**src/rtl/tangle_operand_stage_pkg.sv**
```systemverilog
`default_nettype none
// ============================================================================
//  Module      : tangle_operand_stage_pkg
//  Description : Shared constants, instruction fields and opcode helpers for
//                the tangle operand/writeback stage.
//  Revision    : 1.0
// ============================================================================
package tangle_operand_stage_pkg;

    localparam int DATA_W = 16;
    localparam int NREGS  = 8;
    localparam int ADDR_W = 3;
    localparam int OPC_W  = 4;
    localparam int IMM_W  = 8;

    // Instruction field positions; rs and imm8 deliberately overlap.
    localparam int OPC_HI = 15;
    localparam int OPC_LO = 12;
    localparam int RD_HI  = 11;
    localparam int RD_LO  = 9;
    localparam int RS_HI  = 8;
    localparam int RS_LO  = 6;
    localparam int IMM_HI = 7;
    localparam int IMM_LO = 0;

    localparam logic [OPC_W-1:0] OP_OR    = 4'd0;
    localparam logic [OPC_W-1:0] OP_AND   = 4'd1;
    localparam logic [OPC_W-1:0] OP_XOR   = 4'd2;
    localparam logic [OPC_W-1:0] OP_SLL   = 4'd3;
    localparam logic [OPC_W-1:0] OP_SLR   = 4'd4;
    localparam logic [OPC_W-1:0] OP_NOT   = 4'd5;
    localparam logic [OPC_W-1:0] OP_NEG   = 4'd6;
    localparam logic [OPC_W-1:0] OP_ADD   = 4'd7;
    localparam logic [OPC_W-1:0] OP_SUB   = 4'd8;
    localparam logic [OPC_W-1:0] OP_CMP   = 4'd9;
    localparam logic [OPC_W-1:0] OP_MOV   = 4'd10;
    localparam logic [OPC_W-1:0] OP_MOVHI = 4'd11;
    localparam logic [OPC_W-1:0] OP_MOVLO = 4'd12;

    localparam logic [1:0] ST_IDLE = 2'd0;
    localparam logic [1:0] ST_EXEC = 2'd1;
    localparam logic [1:0] ST_DONE = 2'd2;

    typedef enum logic [1:0] {
        S_IDLE = ST_IDLE,
        S_EXEC = ST_EXEC,
        S_DONE = ST_DONE
    } state_e;

    typedef struct packed {
        logic [OPC_W-1:0]  opc;
        logic [ADDR_W-1:0] rd;
        logic [ADDR_W-1:0] rs;
        logic [IMM_W-1:0]  imm;
    } instr_fields_t;

    function automatic instr_fields_t decode_instr(input logic [DATA_W-1:0] w);
        instr_fields_t f;
        f.opc = w[OPC_HI:OPC_LO];
        f.rd  = w[RD_HI:RD_LO];
        f.rs  = w[RS_HI:RS_LO];
        f.imm = w[IMM_HI:IMM_LO];
        return f;
    endfunction

    // Shifts are not supported by this stage and are retired as illegal.
    function automatic logic opc_is_legal(input logic [OPC_W-1:0] op);
        return !((op == OP_SLL) || (op == OP_SLR) || (op > OP_MOVLO));
    endfunction

    function automatic logic opc_writes_back(input logic [OPC_W-1:0] op);
        return opc_is_legal(op) && (op != OP_CMP);
    endfunction

endpackage
`default_nettype wire

```
**src/rtl/tangle_regfile.sv**
```systemverilog
`default_nettype none
// ============================================================================
//  Module      : tangle_regfile
//  Description : General register file, two async read ports, one debug read
//                port and one synchronous write port with synchronous clear.
//  Revision    : 1.0
// ============================================================================
module tangle_regfile #(
    parameter int DATA_W = 16,
    parameter int NREGS  = 8,
    parameter int ADDR_W = 3
) (
    input  logic              clk_i,
    input  logic              rst_i,
    input  logic              we_i,
    input  logic [ADDR_W-1:0] waddr_i,
    input  logic [DATA_W-1:0] wdata_i,
    input  logic [ADDR_W-1:0] raddr_a_i,
    input  logic [ADDR_W-1:0] raddr_b_i,
    input  logic [ADDR_W-1:0] dbg_addr_i,
    output logic [DATA_W-1:0] rdata_a_o,
    output logic [DATA_W-1:0] rdata_b_o,
    output logic [DATA_W-1:0] dbg_data_o
);

    logic [DATA_W-1:0] regs_q [NREGS];
    logic [DATA_W-1:0] regs_d [NREGS];

    always_comb begin
        regs_d = regs_q;
        if (we_i) begin
            regs_d[waddr_i] = wdata_i;
        end
    end

    always_ff @(posedge clk_i) begin
        if (rst_i) begin
            for (int i = 0; i < NREGS; i++) begin
                regs_q[i] <= '0;
            end
        end else begin
            regs_q <= regs_d;
        end
    end

    // Reads see the pre-write value, so rd==rs sources the old contents.
    assign rdata_a_o  = regs_q[raddr_a_i];
    assign rdata_b_o  = regs_q[raddr_b_i];
    assign dbg_data_o = regs_q[dbg_addr_i];

endmodule
`default_nettype wire

```
**src/rtl/tangle_operand_stage.sv**
```systemverilog
`default_nettype none
// ============================================================================
//  Module      : tangle_operand_stage
//  Description : Single-issue operand fetch, ALU drive and writeback stage.
//                Sequence per instruction: IDLE (accept) -> EXEC -> DONE.
//  Revision    : 1.0
// ============================================================================
module tangle_operand_stage
    import tangle_operand_stage_pkg::*;
(
    input  logic              clk_i,
    input  logic              rst_i,
    input  logic [DATA_W-1:0] instr_i,
    input  logic              instr_valid_i,
    output logic              instr_ready_o,
    output logic [OPC_W-1:0]  alu_op_o,
    output logic [DATA_W-1:0] alu_data1_o,
    output logic [DATA_W-1:0] alu_data2_o,
    output logic              alu_en_o,
    input  logic [DATA_W-1:0] alu_result_i,
    output logic              done_o,
    output logic              illegal_o,
    input  logic [ADDR_W-1:0] dbg_addr_i,
    output logic [DATA_W-1:0] dbg_data_o
);

    state_e            state_q, state_d;
    logic [DATA_W-1:0] instr_q, instr_d;

    instr_fields_t     fields;
    logic              legal;
    logic              rf_we;
    logic [DATA_W-1:0] rdata_a;
    logic [DATA_W-1:0] rdata_b;
    logic [DATA_W-1:0] imm_ext;

    assign fields  = decode_instr(instr_q);
    assign legal   = opc_is_legal(fields.opc);
    assign imm_ext = {{(DATA_W-IMM_W){1'b0}}, fields.imm};

    tangle_regfile #(
        .DATA_W (DATA_W),
        .NREGS  (NREGS),
        .ADDR_W (ADDR_W)
    ) u_regfile (
        .clk_i      (clk_i),
        .rst_i      (rst_i),
        .we_i       (rf_we),
        .waddr_i    (fields.rd),
        .wdata_i    (alu_result_i),
        .raddr_a_i  (fields.rd),
        .raddr_b_i  (fields.rs),
        .dbg_addr_i (dbg_addr_i),
        .rdata_a_o  (rdata_a),
        .rdata_b_o  (rdata_b),
        .dbg_data_o (dbg_data_o)
    );

    always_ff @(posedge clk_i) begin
        if (rst_i) begin
            state_q <= S_IDLE;
            instr_q <= '0;
        end else begin
            state_q <= state_d;
            instr_q <= instr_d;
        end
    end

    always_comb begin
        state_d       = state_q;
        instr_d       = instr_q;
        instr_ready_o = 1'b0;
        alu_op_o      = '0;
        alu_data1_o   = '0;
        alu_data2_o   = '0;
        alu_en_o      = 1'b0;
        done_o        = 1'b0;
        illegal_o     = 1'b0;
        rf_we         = 1'b0;

        case (state_q)
            S_IDLE: begin
                instr_ready_o = 1'b1;
                if (instr_valid_i) begin
                    instr_d = instr_i;
                    state_d = S_EXEC;
                end
            end

            S_EXEC: begin
                alu_op_o = fields.opc;
                // Illegal opcodes leave the ALU disabled so its flags hold.
                if (legal) begin
                    alu_en_o = 1'b1;
                    rf_we    = opc_writes_back(fields.opc);
                    case (fields.opc)
                        OP_NOT, OP_NEG: begin
                            alu_data1_o = rdata_a;
                        end
                        OP_MOV: begin
                            alu_data2_o = rdata_b;
                        end
                        OP_MOVHI: begin
                            alu_data2_o = imm_ext;
                        end
                        OP_MOVLO: begin
                            alu_data1_o = rdata_a & 16'hFF00;
                            alu_data2_o = imm_ext;
                        end
                        OP_OR, OP_AND, OP_XOR, OP_ADD, OP_SUB, OP_CMP: begin
                            alu_data1_o = rdata_a;
                            alu_data2_o = rdata_b;
                        end
                        default: begin
                            alu_data1_o = '0;
                            alu_data2_o = '0;
                        end
                    endcase
                end
                state_d = S_DONE;
            end

            S_DONE: begin
                done_o    = 1'b1;
                illegal_o = !legal;
                state_d   = S_IDLE;
            end

            default: begin
                state_d = S_IDLE;
            end
        endcase
    end

endmodule
`default_nettype wire

```
**config.mk**
```make
export PLATFORM = ihp-sg13g2
export DESIGN_NAME = tangle_operand_stage
export DESIGN_NICKNAME = d
export VERILOG_FILES = /design/src/rtl/tangle_operand_stage_pkg.sv /design/src/rtl/tangle_regfile.sv /design/src/rtl/tangle_operand_stage.sv
export SDC_FILE = /design/constraint.sdc
export NUM_CORES = 1
export LEC_CHECK = 0
export ABC_AREA = 1
export ABC_CLOCK_PERIOD_IN_PS = 1300
export BUFFER_PORTS_ARGS = -buffer_cell sg13g2_buf_2
export CAP_MARGIN = 30
export CORE_MARGIN = 25
export CORE_UTILIZATION = 40
export DETAILED_ROUTE_END_ITERATION = 12
export PLACE_DENSITY = 0.7
export SKIP_LAST_GASP = 1
export SYNTH_ARGS = -nofsm -noshare
export SYNTH_HDL_FRONTEND = slang
export SYNTH_HIERARCHICAL = 1
export SYNTH_SLANG_ARGS = --single-unit
```
**constraint.sdc**
```tcl
create_clock -name clk_i -period 1.3 [get_ports clk_i]
set_clock_uncertainty 0.05 [all_clocks]
set_input_delay 0.13 -clock clk_i [delete_from_list [all_inputs] [get_ports clk_i]]
set_output_delay 0.13 -clock clk_i [all_outputs]
set_load 0.05 [all_outputs]
```
==> flow_results.xml, run 1 <==
<?xml version="1.0" encoding="UTF-8"?>
<metrics>
  <group name="timing">
    <metric name="whs" unit="ns">0.2400</metric>
    <metric name="setup_slack" unit="ns">-0.4687</metric>
    <metric name="timing_worst_slew_pin_value" unit="ns">0.3186</metric>
    <metric name="rsz0062_at_grt" unit="">yes</metric>
    <metric name="timing_hold_violations_final" unit="">0</metric>
    <metric name="clock.fmax" unit="GHz">0.5654</metric>
    <metric name="number_of_max_fanout_violations_in_the_final_report" unit="">1</metric>
    <metric name="drv_slew" unit="">0</metric>
    <metric name="setup-tns-final" unit="ns">-31.07</metric>
    <metric name="min_period_over_period" unit="%">136.1</metric>
    <metric name="period_needed" unit="ns">1.769</metric>
    <metric name="timing.slew.headroom" unit="%">87.29</metric>
    <metric name="timing.final.setup_violations" unit="">171</metric>
  </group>
  <group name="die">
    <metric name="die_area" unit="um2">76680</metric>
    <metric name="rows" unit="">59</metric>
    <metric name="start_util" unit="%">40.85</metric>
    <metric name="die-width" unit="um">276.9</metric>
    <metric name="die_y" unit="um">276.9</metric>
    <metric name="ios" unit="">94</metric>
    <metric name="tap-cell-count" unit="">0</metric>
    <metric name="floorplan.core_area" unit="um2">50420</metric>
  </group>
  <group name="pwr">
    <metric name="p_sw_share" unit="%">23.24</metric>
    <metric name="leakagePower" unit="nW">1548</metric>
    <metric name="sequentialPowerShare" unit="%">43.0</metric>
    <metric name="p_int" unit="mW">11.26</metric>
    <metric name="share_clk_of_total_power" unit="%">36.9</metric>
    <metric name="max-vdd-ir-drop" unit="mV">8.521</metric>
    <metric name="cellPowerDensity" unit="nW/um2">488.8</metric>
    <metric name="p_comb_share" unit="%">20.0</metric>
    <metric name="power.switching" unit="mW">3.409</metric>
  </group>
  <group name="layout">
    <metric name="regArea" unit="um2">7187</metric>
    <metric name="mostFrequentLayoutCell" unit="">nand2_1</metric>
    <metric name="multi_input_comb_area" unit="um2">11660</metric>
    <metric name="finalNetCount" unit="">2351</metric>
    <metric name="drive_above_1_share" unit="%">27.10</metric>
    <metric name="layout.core_utilization" unit="%">59.52</metric>
    <metric name="post_synthesis_to_final_layout_area_growth" unit="%">45.70</metric>
    <metric name="most-common-layout-cells" unit="">nand2_1 (515), nor2_1 (201), nand3_1 (164), inv_1 (160), buf_8 (155)</metric>
    <metric name="n_antenna_cell" unit="">0</metric>
    <metric name="fillers" unit="">2707</metric>
  </group>
  <group name="synthesis">
    <metric name="netlist_area" unit="um2">20600</metric>
    <metric name="synth-seq-cells" unit="">146</metric>
    <metric name="netlist_instances" unit="">1816</metric>
    <metric name="synthesis.area_per_instance" unit="um2">11.34</metric>
    <metric name="ys.warnings.count" unit="">4</metric>
    <metric name="yosysUniqueCellTypes" unit="">21</metric>
    <metric name="share_of_synthesized_area_occupied_by_flip_flops_and_latches" unit="%">34.73</metric>
  </group>
  <group name="setup_path">
    <metric name="worstSetupPathType" unit="">flop to output port</metric>
    <metric name="startpoint_type" unit="">flop</metric>
    <metric name="critPathLaunch" unit="">instr_q[8]</metric>
    <metric name="r2r-start" unit="">instr_q[11]</metric>
    <metric name="critical_path.cell_chain" unit="">buf_8 &gt; buf_16 &gt; nor2_1 &gt; nor2b_1 &gt; nand2_1 &gt; nand2_2 &gt; nand2_2 &gt; nand2_2 &gt; nand3_1 &gt; a21oi_2 &gt; buf_8</metric>
    <metric name="worst_path_most_repeated_cell" unit="">nand2_2</metric>
    <metric name="worst_ep_arrival_time" unit="ns">1.59</metric>
    <metric name="path_max_fanout" unit="">8</metric>
    <metric name="cp_slowest_cell" unit="">dfrbpq_2</metric>
    <metric name="slowest_delay" unit="ns">0.28</metric>
    <metric name="timing.critical_path.to_type" unit="">output port</metric>
    <metric name="worst_ep_required" unit="ns">1.12</metric>
  </group>
  <group name="clock_tree">
    <metric name="clk_root_buffer_cell" unit="">buf_8</metric>
    <metric name="cts_buffer_depth" unit="">3</metric>
    <metric name="tritoncts" unit="">done</metric>
    <metric name="worstSkewPairLatency" unit="ns">0.37</metric>
    <metric name="numCtsBuffers" unit="">49</metric>
    <metric name="clock_tree.htree_level_count" unit="">5</metric>
    <metric name="clkTransAtPathRegs" unit="ns">0.03</metric>
    <metric name="cts.sink_count" unit="">146</metric>
  </group>
  <group name="global_routing">
    <metric name="globalRouteTotalUtil" unit="%">10.24</metric>
    <metric name="grt.overflow.total" unit="">0</metric>
    <metric name="grt_antenna_before_repair" unit="">0</metric>
    <metric name="number_of_global_route_vias_before_repair" unit="">12570</metric>
    <metric name="global_route_wire_length_before_repair" unit="um">90800</metric>
    <metric name="grt_max_degree" unit="">17</metric>
  </group>
  <group name="routing">
    <metric name="route.layer.metal2.wl" unit="um">30550</metric>
    <metric name="dr_wl_metal4" unit="um">4749</metric>
    <metric name="first_pass_iters" unit="">5</metric>
    <metric name="route.vias.total" unit="">13450</metric>
    <metric name="drt-wirelength-per-cell" unit="um">27.00</metric>
    <metric name="drcViolationCount" unit="">0</metric>
    <metric name="drt_iter0_markers" unit="">1063</metric>
    <metric name="dr_wl_metal3" unit="um">27390</metric>
    <metric name="detail_route.wirelength" unit="um">62770</metric>
    <metric name="ant_nets" unit="">0</metric>
    <metric name="drt-vias-per-instance" unit="">5.784</metric>
  </group>
  <group name="hold_path">
    <metric name="worst_hold_path_type" unit="">flop to flop</metric>
    <metric name="hp-start" unit="">instr_q[3]</metric>
  </group>
  <group name="flow_run">
    <metric name="cap_viol_max_count" unit="">0</metric>
  </group>
  <group name="status">
    <metric name="violations_in_the_final_reports" unit="">fanout limit, setup timing</metric>
    <metric name="outcome" unit="">finished, violations left</metric>
  </group>
  <group name="place">
    <metric name="detailed_place_hpwl" unit="um">47430</metric>
    <metric name="buffer_ports.inserted" unit="">93</metric>
    <metric name="gpl.final_weighted_congestion" unit="">0.5764</metric>
  </group>
</metrics>
## registers in the layout, summed over array words and instances (netlist names)
name              count
u_regfile/regs_q    128
state_q               2
instr_q              16
## stage by stage
| stage | power [mW] | std cells | instance area [um2] | setup slack (ns) |
|---|---|---|---|---|
| 6_report | 14.67 | 2325 | 30010 | -0.4687 |
| 5_1_grt | 15.11 | 2325 | 30010 | -0.5589 |
| 4_1_cts | 14.30 | 2311 | 28620 | -0.4089 |
| 3_5_place_dp | 8.488 | 2190 | 24350 | -0.2092 |
| 3_3_place_gp | 8.445 | 2186 | 24320 | -0.1477 |
| 2_1_floorplan | 7.700 | 1960 | 21800 | -0.01118 |
## worst max-delay path, delay by kind of cell, from the launching register on
kind	cells	cell delay [ns]
buffers and inverters	3	0.31
flip-flops	1	0.28
AND/OR/NAND/NOR	7	0.50
AO/OA/AOI/OAI	1	0.10
## synthesized netlist by cell type (all sizes together)
library cell	n	share of area (%)
nand3	164	7.2
inv	185	5.3
nor3	97	4.5
nand2	665	24
buf	134	7.5
nor2	233	8.3
nor2b	67	3.3
tiehi	2	0.070
o21ai	64	2.8
a21oi	58	2.6
nand2b	1	0.044
dfrbpq	146	35
## worst paths after layout
path	to	slack [ns]	cells past startpoint
max	alu_data2_o[1]	-0.47	11
min	instr_q[3]	0.24	2
max reg2reg	u_regfile/regs_q[113]	-0.25	11
min reg2reg	instr_q[3]	0.24	2
## cells by family after synthesis
group | count (synthesis) | share of synthesized area (%)
simple gates | 1227 | 47.10
compound gates | 122 | 5.374
other cells | 2 | 0.07047
buf+inv | 319 | 12.73
flops | 146 | 34.73
## power by group through the flow
stage / sequential, mW / combinational [mW] / clock (mW)
4_1_cts: 6.31 / 2.56 / 5.42
5_1_grt: 6.32 / 3.14 / 5.65
6_report: 6.31 / 2.94 / 5.42
3_3_place_gp: 6.35 / 2.10 / 0
3_5_place_dp: 6.35 / 2.14 / 0
2_1_floorplan: 6.33 / 1.37 / 0
## cell type report
cell class                      count  area share [%]
Inverter                          185           3.857
Clock inverter                     14          0.2539
Clock buffer                       49           5.012
Timing Repair Buffer              436           24.54
Tie cell                          146           3.531
Sequential cell                   146           23.95
Multi-Input combinational cell   1349           38.86
## what timing repair did
action	in CTS	in global routing
setup buffers	27	19
endpoints found under the setup margin	179	183
hold buffers	35	0
hold endpoints to repair	89	0
pin swaps	89	104
resized for setup	299	188
## routing by layer
metal   GRT usage [%]  vias up  part of all wire (%)
Metal5              0        -                  0.12
Metal4         0.7938        8                   7.6
Metal3          16.41      734                    44
Metal2          24.69     6130                    49
Metal1              -     6575                     -
No activity file was read; power rests on OpenSTA's default activity.
==> run 2, diff against run 1 <==
ABC_CLOCK_PERIOD_IN_PS = 1540   (was 1300)
clock period = 1.54 ns   (was 1.3 ns; I/O delays follow)
==> run 2 against run 1 <==
Compared with the run above:
- the run still ends with fanout limit, setup timing unresolved
- count of clock-buffer cells in the layout is the same
- sequential cell count is the same
- final area fell by 6.0%
- combinational power is 21% lower
- largest power group unchanged
==> flow_results.xml, run 2 (synthesized netlist as in run 1, its figures left out) <==
<?xml version="1.0" encoding="UTF-8"?>
<metrics>
  <group name="status">
    <metric name="outcome" unit="">finished, violations left</metric>
    <metric name="violations_in_the_final_reports" unit="">fanout limit, setup timing</metric>
  </group>
  <group name="hold_path">
    <metric name="worst_hold_path_type" unit="">input pin to flop</metric>
    <metric name="hold_path_end" unit="">u_regfile/regs_q[81]</metric>
    <metric name="min_delay_path_depth" unit="">3</metric>
    <metric name="hp-start" unit="">alu_result_i[1]</metric>
  </group>
  <group name="place">
    <metric name="detailedPlace.worstSlack" unit="ns">0.005313</metric>
    <metric name="gpl.final_weighted_congestion" unit="">0.5707</metric>
    <metric name="detailed_place_hpwl" unit="um">47700</metric>
    <metric name="buffer_ports.inserted" unit="">93</metric>
    <metric name="placed_cells_incl_taps" unit="">2144</metric>
  </group>
  <group name="timing">
    <metric name="setup-tns-final" unit="ns">-4.995</metric>
    <metric name="clock.fmax" unit="GHz">0.5658</metric>
    <metric name="whs" unit="ns">0.02115</metric>
    <metric name="timing.slew.headroom" unit="%">87.11</metric>
    <metric name="drv_slew" unit="">0</metric>
    <metric name="timing.final.setup_violations" unit="">32</metric>
    <metric name="setup_slack" unit="ns">-0.2275</metric>
    <metric name="timing_worst_slew_pin_value" unit="ns">0.3233</metric>
    <metric name="number_of_max_fanout_violations_in_the_final_report" unit="">1</metric>
    <metric name="timing_hold_violations_final" unit="">0</metric>
    <metric name="period_needed" unit="ns">1.768</metric>
    <metric name="min_period_over_period" unit="%">114.8</metric>
    <metric name="rsz0062_at_grt" unit="">yes</metric>
  </group>
  <group name="layout">
    <metric name="post_synthesis_to_final_layout_area_growth" unit="%">37.02</metric>
    <metric name="n_antenna_cell" unit="">0</metric>
    <metric name="drive_above_1_share" unit="%">23.40</metric>
    <metric name="largest_reg_flops" unit="">128</metric>
    <metric name="most-common-layout-cells" unit="">nand2_1 (546), nor2_1 (208), inv_1 (171), nand3_1 (164), tiehi (146)</metric>
    <metric name="top_register" unit="">u_regfile/regs_q</metric>
    <metric name="layout.core_utilization" unit="%">55.98</metric>
    <metric name="multi_input_comb_area" unit="um2">11460</metric>
    <metric name="largestRegisters" unit="">u_regfile/regs_q (128), instr_q (16), state_q (2)</metric>
    <metric name="finish.cell_count_without_fillers" unit="">2278</metric>
    <metric name="mostFrequentLayoutCell" unit="">nand2_1</metric>
    <metric name="finalNetCount" unit="">2304</metric>
    <metric name="fillers" unit="">2841</metric>
    <metric name="regArea" unit="um2">7165</metric>
  </group>
  <group name="die">
    <metric name="die_y" unit="um">276.9</metric>
    <metric name="floorplan.core_area" unit="um2">50420</metric>
    <metric name="ios" unit="">94</metric>
    <metric name="die-width" unit="um">276.9</metric>
    <metric name="tap-cell-count" unit="">0</metric>
    <metric name="rows" unit="">59</metric>
    <metric name="die_area" unit="um2">76680</metric>
    <metric name="start_util" unit="%">40.85</metric>
  </group>
  <group name="routing">
    <metric name="detail_route.wirelength" unit="um">61990</metric>
    <metric name="route.vias.total" unit="">13320</metric>
    <metric name="drt_iter0_markers" unit="">1162</metric>
    <metric name="drt-vias-per-instance" unit="">5.849</metric>
    <metric name="first_pass_iters" unit="">5</metric>
    <metric name="ant_nets" unit="">0</metric>
    <metric name="drt-wirelength-per-cell" unit="um">27.21</metric>
    <metric name="drcViolationCount" unit="">0</metric>
  </group>
  <group name="global_routing">
    <metric name="number_of_global_route_vias_before_repair" unit="">12550</metric>
    <metric name="globalRouteTotalUtil" unit="%">10.29</metric>
    <metric name="grt.overflow.total" unit="">0</metric>
    <metric name="global_route_wire_length_before_repair" unit="um">90620</metric>
    <metric name="grt_max_degree" unit="">17</metric>
    <metric name="grt_antenna_before_repair" unit="">0</metric>
  </group>
  <group name="clock_tree">
    <metric name="cts_buffer_depth" unit="">3</metric>
    <metric name="tritoncts" unit="">done</metric>
    <metric name="clk_root_buffer_cell" unit="">buf_8</metric>
    <metric name="clock_tree.htree_level_count" unit="">5</metric>
    <metric name="clkTransAtPathRegs" unit="ns">0.03</metric>
    <metric name="cts.sink_count" unit="">146</metric>
    <metric name="worstSkewPairLatency" unit="ns">0.38</metric>
    <metric name="numCtsBuffers" unit="">49</metric>
  </group>
  <group name="setup_path">
    <metric name="path_max_fanout" unit="">7</metric>
    <metric name="regToRegSetupSlack" unit="ns">0.08</metric>
    <metric name="r2r-start" unit="">instr_q[14]</metric>
    <metric name="crit-reg2reg-capture" unit="">u_regfile/regs_q[91]</metric>
    <metric name="timing.critical_path.to_type" unit="">output port</metric>
    <metric name="worst_ep_required" unit="ns">1.34</metric>
    <metric name="reg2regPathDepth" unit="">14</metric>
    <metric name="worstSetupPathType" unit="">flop to output port</metric>
    <metric name="startpoint_type" unit="">flop</metric>
    <metric name="worst_ep_arrival_time" unit="ns">1.56</metric>
  </group>
  <group name="pwr">
    <metric name="leakagePower" unit="nW">1609</metric>
    <metric name="max-vdd-ir-drop" unit="mV">6.308</metric>
    <metric name="cellPowerDensity" unit="nW/um2">433.6</metric>
  </group>
  <group name="flow_run">
    <metric name="cap_viol_max_count" unit="">0</metric>
  </group>
</metrics>
==> run 2: critical path: stages, from the launching register on <==
cell and delay (ns):
dfrbpq_2 0.23, buf_8 0.11, buf_16 0.08, buf_8 0.08
nand2_1 0.05, nand3_1 0.12, nand2_1 0.08, nand2_1 0.07
nand2_2 0.06, nand3_1 0.11, a21oi_2 0.10, buf_8 0.11
==> run 2: layer usage <==
layer   track usage (%)  up-vias  wire (um)
Metal3            16.38      724      27110
Metal2            24.72     6112      29230
Metal5          0.05374        -        123
Metal4           0.9168       12       5522
Metal1                -     6476          -
==> run 2: cell type report <==
cell class | count | share of cell area, %
Sequential cell | 146 | 25.39
Timing Repair Buffer | 389 | 20.62
Inverter | 185 | 4.031
Clock buffer | 49 | 5.329
Clock inverter | 14 | 0.2700
Tie cell | 146 | 3.754
Multi-Input combinational cell | 1349 | 40.60
==> run 2: per-stage QoR <==
stage	power (mW)	area, um2
6_report	12.24	28220
5_1_grt	12.61	28220
4_1_cts	11.95	26960
3_5_place_dp	7.083	23470
3_3_place_gp	7.053	23470
2_1_floorplan	6.474	21640
==> run 2: repair_timing <==
action | 4_1_cts | 5_1_grt
setup buffers | 26 | 22
hold buffers | 27 | 0
endpoints found under the hold margin | 46 | 0
resized for setup | 202 | 173
endpoints found under the setup margin | 33 | 141
pin swaps | 55 | 84
==> run 2: worst max path at each step <==
stage / start / slack (ns) / to / cells past startpoint
6_report: instr_q[8] / -0.23 / alu_data2_o[3] / 11
2_1_floorplan: instr_q[11] / 0.07 / alu_data1_o[5] / 11
3_3_place_gp: instr_q[14] / 0.03 / u_regfile/regs_q[87] / 14
3_5_place_dp: instr_q[14] / 0.005 / u_regfile/regs_q[62] / 14
5_1_grt: instr_q[8] / -0.33 / alu_data2_o[10] / 11
4_1_cts: instr_q[6] / -0.21 / alu_data2_o[2] / 9
==> run 2: power breakdown <==
group          switching (mW)  internal, mW
combinational            1.32         0.987
sequential             0.0512          5.27
clock                    1.49          3.11
total                    2.87          9.37
==> run 3, diff against run 2 <==
CTS_BUF_LIST = sg13g2_buf_8   (was unset)
==> run 3 against run 2 <==
Compared with the run above:
- the run still ends with fanout limit, setup timing unresolved
- count of clock-buffer cells in the layout did not move
- global-route usage shrank 0.10 points
- critical endpoint is now alu_data1_o[9]
- worst setup slack improved by 0.087 ns
- non-clock buffer count is 21 lower
- hold slack better by 0.0080 ns
- sequential cell count unchanged
- die area unchanged
- sequential share of layout area up 0.55 points
- maximum frequency grew 5.2%
- largest power group unchanged
- combinational power hardly changed
- largest cell class unchanged
==> flow_results.xml, run 3 (synthesized netlist as in run 1, its figures left out) <==
<?xml version="1.0" encoding="UTF-8"?>
<metrics>
  <group name="setup_path">
    <metric name="worstSetupPathType" unit="">flop to output port</metric>
    <metric name="timing.critical_path.to_type" unit="">output port</metric>
    <metric name="startpoint_type" unit="">flop</metric>
    <metric name="path_max_fanout" unit="">7</metric>
    <metric name="worst_ep_arrival_time" unit="ns">1.48</metric>
    <metric name="worst_ep_required" unit="ns">1.34</metric>
  </group>
  <group name="routing">
    <metric name="route.layer.metal2.wl" unit="um">29350</metric>
    <metric name="drcViolationCount" unit="">0</metric>
    <metric name="drt_iter0_markers" unit="">1127</metric>
    <metric name="first_pass_iters" unit="">6</metric>
    <metric name="detail_route.wirelength" unit="um">61510</metric>
    <metric name="dr_wl_metal3" unit="um">27020</metric>
    <metric name="drt-vias-per-instance" unit="">5.897</metric>
    <metric name="dr_wl_metal4" unit="um">4983</metric>
    <metric name="drt-wirelength-per-cell" unit="um">27.25</metric>
    <metric name="route.vias.total" unit="">13310</metric>
    <metric name="ant_nets" unit="">0</metric>
  </group>
  <group name="layout">
    <metric name="mostFrequentLayoutCell" unit="">nand2_1</metric>
    <metric name="fillers" unit="">2924</metric>
    <metric name="drive_above_1_share" unit="%">25.03</metric>
    <metric name="finish.instance_area" unit="um2">27620</metric>
    <metric name="most-common-layout-cells" unit="">nand2_1 (521), nor2_1 (204), inv_1 (171), nand3_1 (164), buf_8 (148)</metric>
    <metric name="finalNetCount" unit="">2283</metric>
    <metric name="top_register" unit="">u_regfile/regs_q</metric>
    <metric name="n_antenna_cell" unit="">0</metric>
    <metric name="largestRegisters" unit="">u_regfile/regs_q (128), instr_q (16), state_q (2)</metric>
    <metric name="finish.cell_count_without_fillers" unit="">2257</metric>
    <metric name="post_synthesis_to_final_layout_area_growth" unit="%">34.11</metric>
    <metric name="largest_reg_flops" unit="">128</metric>
  </group>
  <group name="status">
    <metric name="violations_in_the_final_reports" unit="">fanout limit, setup timing</metric>
    <metric name="outcome" unit="">finished, violations left</metric>
  </group>
  <group name="timing">
    <metric name="setup_slack" unit="ns">-0.1406</metric>
    <metric name="timing.final.setup_violations" unit="">31</metric>
    <metric name="clock.fmax" unit="GHz">0.5950</metric>
    <metric name="whs" unit="ns">0.02915</metric>
    <metric name="min_period_over_period" unit="%">109.1</metric>
    <metric name="timing.slew.headroom" unit="%">86.81</metric>
    <metric name="number_of_max_fanout_violations_in_the_final_report" unit="">1</metric>
    <metric name="timing_hold_violations_final" unit="">0</metric>
    <metric name="period_needed" unit="ns">1.681</metric>
    <metric name="timing_worst_slew_pin_value" unit="ns">0.3308</metric>
    <metric name="setup-tns-final" unit="ns">-1.967</metric>
    <metric name="drv_slew" unit="">0</metric>
    <metric name="rsz0062_at_grt" unit="">yes</metric>
  </group>
  <group name="global_routing">
    <metric name="globalRouteTotalUtil" unit="%">10.18</metric>
    <metric name="number_of_global_route_vias_before_repair" unit="">12390</metric>
    <metric name="grt_max_degree" unit="">17</metric>
    <metric name="global_route_wire_length_before_repair" unit="um">89620</metric>
    <metric name="grt.overflow.total" unit="">0</metric>
    <metric name="grt_antenna_before_repair" unit="">0</metric>
  </group>
  <group name="place">
    <metric name="buffer_ports.inserted" unit="">93</metric>
    <metric name="placed_cells_incl_taps" unit="">2144</metric>
    <metric name="detailed_place_hpwl" unit="um">47700</metric>
    <metric name="gpl.final_weighted_congestion" unit="">0.5707</metric>
    <metric name="postPlaceCellArea" unit="um2">23470</metric>
    <metric name="detailedPlace.worstSlack" unit="ns">0.005313</metric>
  </group>
  <group name="die">
    <metric name="die_area" unit="um2">76680</metric>
    <metric name="start_util" unit="%">40.85</metric>
    <metric name="floorplan.core_area" unit="um2">50420</metric>
    <metric name="ios" unit="">94</metric>
    <metric name="tap-cell-count" unit="">0</metric>
    <metric name="rows" unit="">59</metric>
    <metric name="die-width" unit="um">276.9</metric>
    <metric name="die_y" unit="um">276.9</metric>
  </group>
  <group name="clock_tree">
    <metric name="clkTransAtPathRegs" unit="ns">0.03</metric>
    <metric name="cts_buffer_depth" unit="">3</metric>
    <metric name="worstSkewPairLatency" unit="ns">0.31</metric>
    <metric name="tritoncts" unit="">done</metric>
    <metric name="numCtsBuffers" unit="">49</metric>
    <metric name="clk_root_buffer_cell" unit="">buf_8</metric>
    <metric name="clock_tree.htree_level_count" unit="">5</metric>
    <metric name="cts.sink_count" unit="">146</metric>
  </group>
  <group name="pwr">
    <metric name="leakagePower" unit="nW">1620</metric>
    <metric name="p_comb_share" unit="%">20.3</metric>
    <metric name="cellPowerDensity" unit="nW/um2">409.8</metric>
    <metric name="max-vdd-ir-drop" unit="mV">8.818</metric>
    <metric name="power.switching" unit="mW">2.724</metric>
    <metric name="sequentialPowerShare" unit="%">47.0</metric>
    <metric name="share_clk_of_total_power" unit="%">32.7</metric>
    <metric name="p_int" unit="mW">8.594</metric>
    <metric name="p_sw_share" unit="%">24.06</metric>
  </group>
  <group name="flow_run">
    <metric name="cap_viol_max_count" unit="">0</metric>
  </group>
  <group name="hold_path">
    <metric name="worst_hold_path_type" unit="">input pin to flop</metric>
  </group>
</metrics>
run 3: what timing repair did:
| item | 4_1_cts | 5_1_grt |
|---|---|---|
| cloned | 0 | 0 |
| hold endpoints to repair | 6 | 1 |
| gates resized for setup | 240 | 168 |
| endpoints found under the setup margin | 33 | 146 |
| hold buffers | 6 | 1 |
| pin swaps | 94 | 94 |
| setup buffers | 22 | 24 |
run 3: per-layer routing:
metal   track usage [%]  share of wire [%]  vias to the layer above
Metal4           0.5590                8.1                        9
Metal1                -                  -                     6424
Metal3            16.32                 44                      747
Metal2            24.75                 48                     6129
Metal5                0               0.25                        -
run 3: metrics by stage:
stage                     power (mW)  util, %
after detailed placement       7.083    46.56
after floorplan                6.474        -
after global placement         7.053    46.56
after CTS                      11.08    52.59
final                          11.32    54.78
after global routing           11.70    54.78
run 3: cell type report:
type,count,area [um2],area share [%]
Clock inverter,14,76.20,0.2759
Sequential cell,146,7165,25.94
Multi-Input combinational cell,1349,11560,41.84
Inverter,185,1145,4.145
Timing Repair Buffer,368,5465,19.78
Clock buffer,49,1156,4.184
Tie cell,146,1060,3.836
run 3: path summary, 6_finish.rpt:
check / from / to / slack, ns / depth (start not counted)
worst min register to register: instr_q[0] / instr_q[0] / 0.24 / 2
worst min-delay path: instr_i[15] / instr_q[15] / 0.03 / 3
worst max-delay path: instr_q[11] / alu_data1_o[9] / -0.14 / 13
worst max register to register: instr_q[11] / u_regfile/regs_q[96] / 0.03 / 13
run 3: worst max-delay path, stage by stage, from the launching register on:
cell and delay [ns]:
dfrbpq_2 0.21, buf_8 0.10, buf_16 0.08, buf_16 0.08
buf_8 0.08, buf_16 0.07, nand2_2 0.03, nand3_1 0.10
nand2_2 0.06, nand2_2 0.06, nand2_2 0.05, nand2_2 0.05
nor2_2 0.09, buf_8 0.10
run 3: power groups by stage:
stage	sequential, mW	combinational, mW	clock, mW
detailed placement	5.36	1.73	0
floorplan	5.34	1.13	0
global route	5.32	2.46	3.91
global placement	5.35	1.70	0
CTS	5.32	2.04	3.72
finish	5.32	2.30	3.70
